## config.mk

```make
export PLATFORM = ihp-sg13g2
export DESIGN_NAME = regfile_sb
export DESIGN_NICKNAME = d
export VERILOG_FILES = /design/src/rtl/regfile_sb.sv
export SDC_FILE = /design/constraint.sdc
export NUM_CORES = 2
export LEC_CHECK = 0
export ABC_AREA = 1
export BUFFER_PORTS_ARGS = -buffer_cell sg13g2_buf_2
export CAP_MARGIN = 10
export CORE_MARGIN = 20
export CORE_UTILIZATION = 48
export CTS_BUF_LIST = sg13g2_buf_16
export CTS_CLUSTER_SIZE = 6
export DETAILED_ROUTE_END_ITERATION = 7
export HOLD_SLACK_MARGIN = 0.08
export PLACE_DENSITY = 0.62
export SLEW_MARGIN = 20
export SYNTH_ARGS = -nofsm -noshare
export SYNTH_HDL_FRONTEND = slang
export SYNTH_SLANG_ARGS = --single-unit
```

## constraint.sdc

```tcl
create_clock -name clk -period 2.15 [get_ports clk]
set_input_delay 0.3225 -clock clk [delete_from_list [all_inputs] [get_ports clk]]
set_output_delay 0.3225 -clock clk [all_outputs]
set_load 0.03 [all_outputs]
```

## src/rtl/regfile_sb.sv

```systemverilog
// regfile_sb: integer register file with NRD combinational read ports, one
// write (writeback) port, same-cycle write-to-read bypass and a per-register
// pending-write counter, so hazard logic reads data and busy in one lookup.
//
// Ports:
//   clk, rst            clock; asynchronous active-low reset
//   re_i / raddr_i      per-port read enable and address (port k: [k*AW +: AW])
//   rdata_o / rbusy_o   per-port read data (port k: [k*XLEN +: XLEN]) and busy
//   we_i/waddr_i/wdata_i  writeback; retires one pending write
//   alloc_i/alloc_addr_i  issue-side allocation of a destination register
//   alloc_ready_o       allocation can be accepted this cycle
//   err_o               sticky: a write hit a register with no pending writes
module regfile_sb #(
  parameter int XLEN = 64,
  parameter int NREG = 32,
  parameter int AW   = 5,
  parameter int NRD  = 2,
  parameter int PW   = 2
) (
  input  logic                clk,
  input  logic                rst,
  input  logic [NRD-1:0]      re_i,
  input  logic [NRD*AW-1:0]   raddr_i,
  output logic [NRD*XLEN-1:0] rdata_o,
  output logic [NRD-1:0]      rbusy_o,
  input  logic                we_i,
  input  logic [AW-1:0]       waddr_i,
  input  logic [XLEN-1:0]     wdata_i,
  input  logic                alloc_i,
  input  logic [AW-1:0]       alloc_addr_i,
  output logic                alloc_ready_o,
  output logic                err_o
);

  localparam logic [PW-1:0] CMAX = '1;

  logic [XLEN-1:0] regs [NREG];
  logic [PW-1:0]   cnt  [NREG];
  logic            err_q;

  // Real storage lives at 1..NREG-1; x0 and out-of-range addresses are inert.
  function automatic logic live(input logic [AW-1:0] a);
    return ({1'b0, a} < (AW+1)'(NREG)) && (a != '0);
  endfunction

  logic wr_ok, al_live, al_full, alloc_acc;

  assign wr_ok   = we_i && live(waddr_i);
  assign al_live = live(alloc_addr_i);
  assign al_full = al_live && (cnt[alloc_addr_i] == CMAX);
  // A saturated counter may still take an allocation when the same register
  // retires a write this cycle: the net counter change is zero.
  assign alloc_ready_o = !(al_full && !(wr_ok && (waddr_i == alloc_addr_i)));
  assign alloc_acc     = alloc_i && alloc_ready_o && al_live;
  assign err_o         = err_q;

  for (genvar k = 0; k < NRD; k++) begin : g_rd
    logic [AW-1:0] a;
    logic          on, hit_w, hit_a;
    logic [PW:0]   pend;

    assign a     = raddr_i[k*AW +: AW];
    assign on    = re_i[k] && live(a);
    assign hit_w = wr_ok && (waddr_i == a);
    assign hit_a = alloc_acc && (alloc_addr_i == a);
    // Look-ahead pending count. A write to an idle register (err path) does
    // not decrement unless a same-cycle allocation offsets it.
    assign pend  = {1'b0, cnt[a]} + (PW+1)'(hit_a)
                 - (PW+1)'(hit_w && ((cnt[a] != '0) || hit_a));

    assign rdata_o[k*XLEN +: XLEN] = !on ? '0 : (hit_w ? wdata_i : regs[a]);
    assign rbusy_o[k]              = on && (pend != '0);
  end

  always_ff @(posedge clk or negedge rst) begin
    if (!rst) begin
      for (int i = 0; i < NREG; i++) begin
        regs[i] <= '0;
        cnt[i]  <= '0;
      end
      err_q <= 1'b0;
    end else begin
      if (wr_ok) begin
        regs[waddr_i] <= wdata_i;
        if (cnt[waddr_i] == '0) err_q <= 1'b1;
      end
      for (int i = 1; i < NREG; i++) begin
        if (alloc_acc && (alloc_addr_i == AW'(i)) && !(wr_ok && (waddr_i == AW'(i))))
          cnt[i] <= cnt[i] + 1'b1;
        else if (wr_ok && (waddr_i == AW'(i)) && !(alloc_acc && (alloc_addr_i == AW'(i)))
                 && (cnt[i] != '0))
          cnt[i] <= cnt[i] - 1'b1;
      end
    end
  end

endmodule

```

==> flow_summary.yaml <==
cts:
  cts_buffers: 423
  cts_tree: "built"
  clock-sinks: 2047
  ctsRootBufferMaster: "buf_16"
  clkTransAtPathRegs_ns: 0.02
  cts_buffer_depth: 4
  ctsHtreeMaxLevel: 6
  clk_latency_ns: 0.49
detailed_routing:
  initialDrtViolationCount: 14800
  vias: 136000
  drt_wl_total_um: 794000
  drtPass1Iterations: 6
  wire_per_inst_um: 44.3
  ant_nets: 0
  drc: 0
  via_per_inst: 7.57
layout:
  final_cells: 17900
  layout_commonest_cell: "o21ai_1"
  diodes: 0
  layout_common_cells: "o21ai_1, nand2_1, dfrbpq_1"
  nNetsFinal: 18000
  areaGrowthSynthToFinish_pct: 30.9
  drive_gt1_share_pct: 18.5
synthesis:
  yosysSeqAreaShare_pct: 46.9
  yosys_warnings: 1
  ys_ff_latch: 2047
  avgSynthCellArea_um2: 14.3
  ys_types: 39
  synth_area_mm2: 0.214
  synthCells: 15000
  synth_fp_nets: 15100
global_routing:
  grt_use_total_pct: 19.3
  antenna_found_initial: 5
  grt_pass1_wl_um: 1090000
  grt.overflow.total: 0
  grt_max_degree: 17
  grt_pass1_vias: 124000
sta:
  rsz0062_at_grt: "yes"
  tns_ns: -14.70
  tightest_slew_ns: 0.618
  finalClockSkew_ns: 0.0140
  fanout_violations: 1
  finalSetupViolations: 127
  timing.hold.ws_ns: 0.263
  fin_crit_sh_pct: 116
  final-hold-violation-count: 0
  period_minus_slack_ns: 2.49
  max_freq_ghz: 0.401
  setup_ws_ns: -0.342
  timing.slew.headroom_pct: 75.4
  slew_viol_final: 0
worst_setup_path:
  worstPathCellList: "buf_16 -> inv_16 -> nand2_2 -> nor2_2 -> buf_8 -> buf_16 -> buf_16 -> a21oi_1 -> and2_1 -> a22oi_1 -> nand4_1 -> buf_4 -> a21oi_2 -> buf_8"
  path_common_cell: "buf_16"
  startpoint: "raddr_i[5]"
  r2r-start: "cnt[40]$_DFFE_PN0P_"
  critPathMaxFanout: 4
  slowest_stage: "nand4_1"
  worstSetupPathType: "input pin to output port"
  crit_arrival_ns: 2.17
  required_ns: 1.83
  crit_family: "simple AND/OR/NAND/NOR gates"
  end_kind: "output port"
  critPathBufInv: 7
  start_kind: "input pin"
  crit_path_max_incr_delay_ns: 0.54
floorplanning:
  die_w_um: 707
  nWellTaps: 0
  core_region_area_mm2: 0.441
  initial_core_util_pct: 48.5
  num_rows: 175
  die-area_mm2: 0.501
  pin_count: 222
  dieHeight_um: 707
place:
  post-dp-hpwl_um: 609000
  dp.cells: 17100
  place_ws_ns: -0.896
  gp_congestion: 0.608
  port_buffers: 221
run_status:
  outcome: "finished, violations left"
  violations: "max-fanout violations, negative setup slack"
pwr:
  power.density_mw_per_mm2: 463
  vdd_drop_max_uv: 25200
  leakage_nw: 12700
worst_hold_path:
  hold_class: "input pin to flip-flop"
  worstHoldStart: "wdata_i[60]"
flow_run:
  drv_cap: 0
routing by layer:
layer	wire length (um)	part of all wire, %	vias up	GRT usage, %
Metal5	13300	1.7	-	0.614
Metal4	95800	12	750	3.39
Metal1	-	-	58900	-
Metal3	363000	46	11100	32.6
Metal2	322000	41	65100	41.4
power breakdown:
| group | internal (W) | total (W) | switching (W) |
|---|---|---|---|
| Sequential | 0.0615 | 0.0655 | 0.00402 |
| Combinational | 0.00769 | 0.0185 | 0.0108 |
| Clock | 0.0314 | 0.0457 | 0.0143 |
kinds of logic (layout without fill, tap and decap cells):
kind of cell,after synthesis,count (layout),synth area share (%)
AO/OA/AOI/OAI,5991,5991,26.7
AND/OR/NAND/NOR,4294,4294,16.3
buffers and inverters,2614,5559,9.87
flip-flops,2047,2047,46.9
XOR/XNOR,38,38,0.258
multiplexers,4,4,0.0339
path summary, 6_finish.rpt:
path                                          endpoint  slack, ns  depth (start not counted)
min in group asynchronous        regs[107]$_DFFE_PN0P_       0.32                          2
worst min register to register  regs[1916]$_DFFE_PN0P_       0.28                          2
worst max-delay path                      rdata_o[125]      -0.34                         14
worst min-delay path            regs[1276]$_DFFE_PN0P_       0.26                          3
worst max register to register     cnt[28]$_DFFE_PN0P_       0.04                         18
max in group asynchronous        regs[188]$_DFFE_PN0P_       0.79                          7
registers in the layout, summed over array words and instances (netlist names):
signal	flops
regs	1984
cnt	62
err_o	1
stage by stage:
| stage | total power [W] | cell area [um^2] | util (%) |
|---|---|---|---|
| after global placement | 0.0806 | 241000 | 54.6 |
| after global routing | 0.132 | 280000 | 63.4 |
| after detailed placement | 0.0813 | 241000 | 54.6 |
| after floorplan | 0.0738 | 214000 | - |
| after CTS | 0.128 | 274000 | 62.1 |
| final | 0.130 | 280000 | 63.4 |
layout make-up:
cell class	instances	area, um^2
Clock buffer	465	21100
Timing Repair Buffer	4111	58600
Fill cell	21500	161000
Multi-Input combinational cell	10300	94100
Clock inverter	2	16.3
Sequential cell	2047	100000
Inverter	981	5780
synth_stat cells:
library cell	number	area, um^2
buf_1	628	4560
mux2_1	4	72.6
nand2_1	2352	17100
or2_1	4	36.3
buf_8	45	1060
buf_4	179	2600
o21ai_1	3328	30200
nor4_2	1	21.8
inv_2	15	109
buf_16	9	408
and2_1	16	145
xor2_1	16	232
buf_2	772	7000
and3_1	16	203
inv_1	960	5230
xnor2_1	22	319
nor2_1	467	3390
a21o_1	145	1840
a21oi_1	1955	17700
and4_1	1	14.5
nor4_1	35	381
a22oi_1	257	2790
nor3_1	106	962
nor2_2	49	533
nor3_2	1	16.3
nand3_1	512	4640
inv_4	3	32.7
nand2_2	65	708
nand3b_1	95	1210
inv_16	3	103
nand4_1	139	1510
nor2b_2	1	12.7
nand2b_2	5	72.6
a221oi_1	304	4410
or4_1	5	72.6
nand2b_1	373	3380
nor2b_1	51	463
dfrbpq_1	2047	100000
a21oi_2	2	29.0
worst min-delay path: cells and delay by family:
family	cells	cell delay, ns
buffers and inverters	2	0.25
AO/OA/AOI/OAI	1	0.11
timing repair:
action                                  CTS  global route
setup endpoints to repair               130           131
endpoints found under the hold margin   229             0
pin swaps                               312           388
setup buffers                           194           159
resized for setup                      1193           626
hold buffers                             63             0
(Power assumes the default switching activity.)
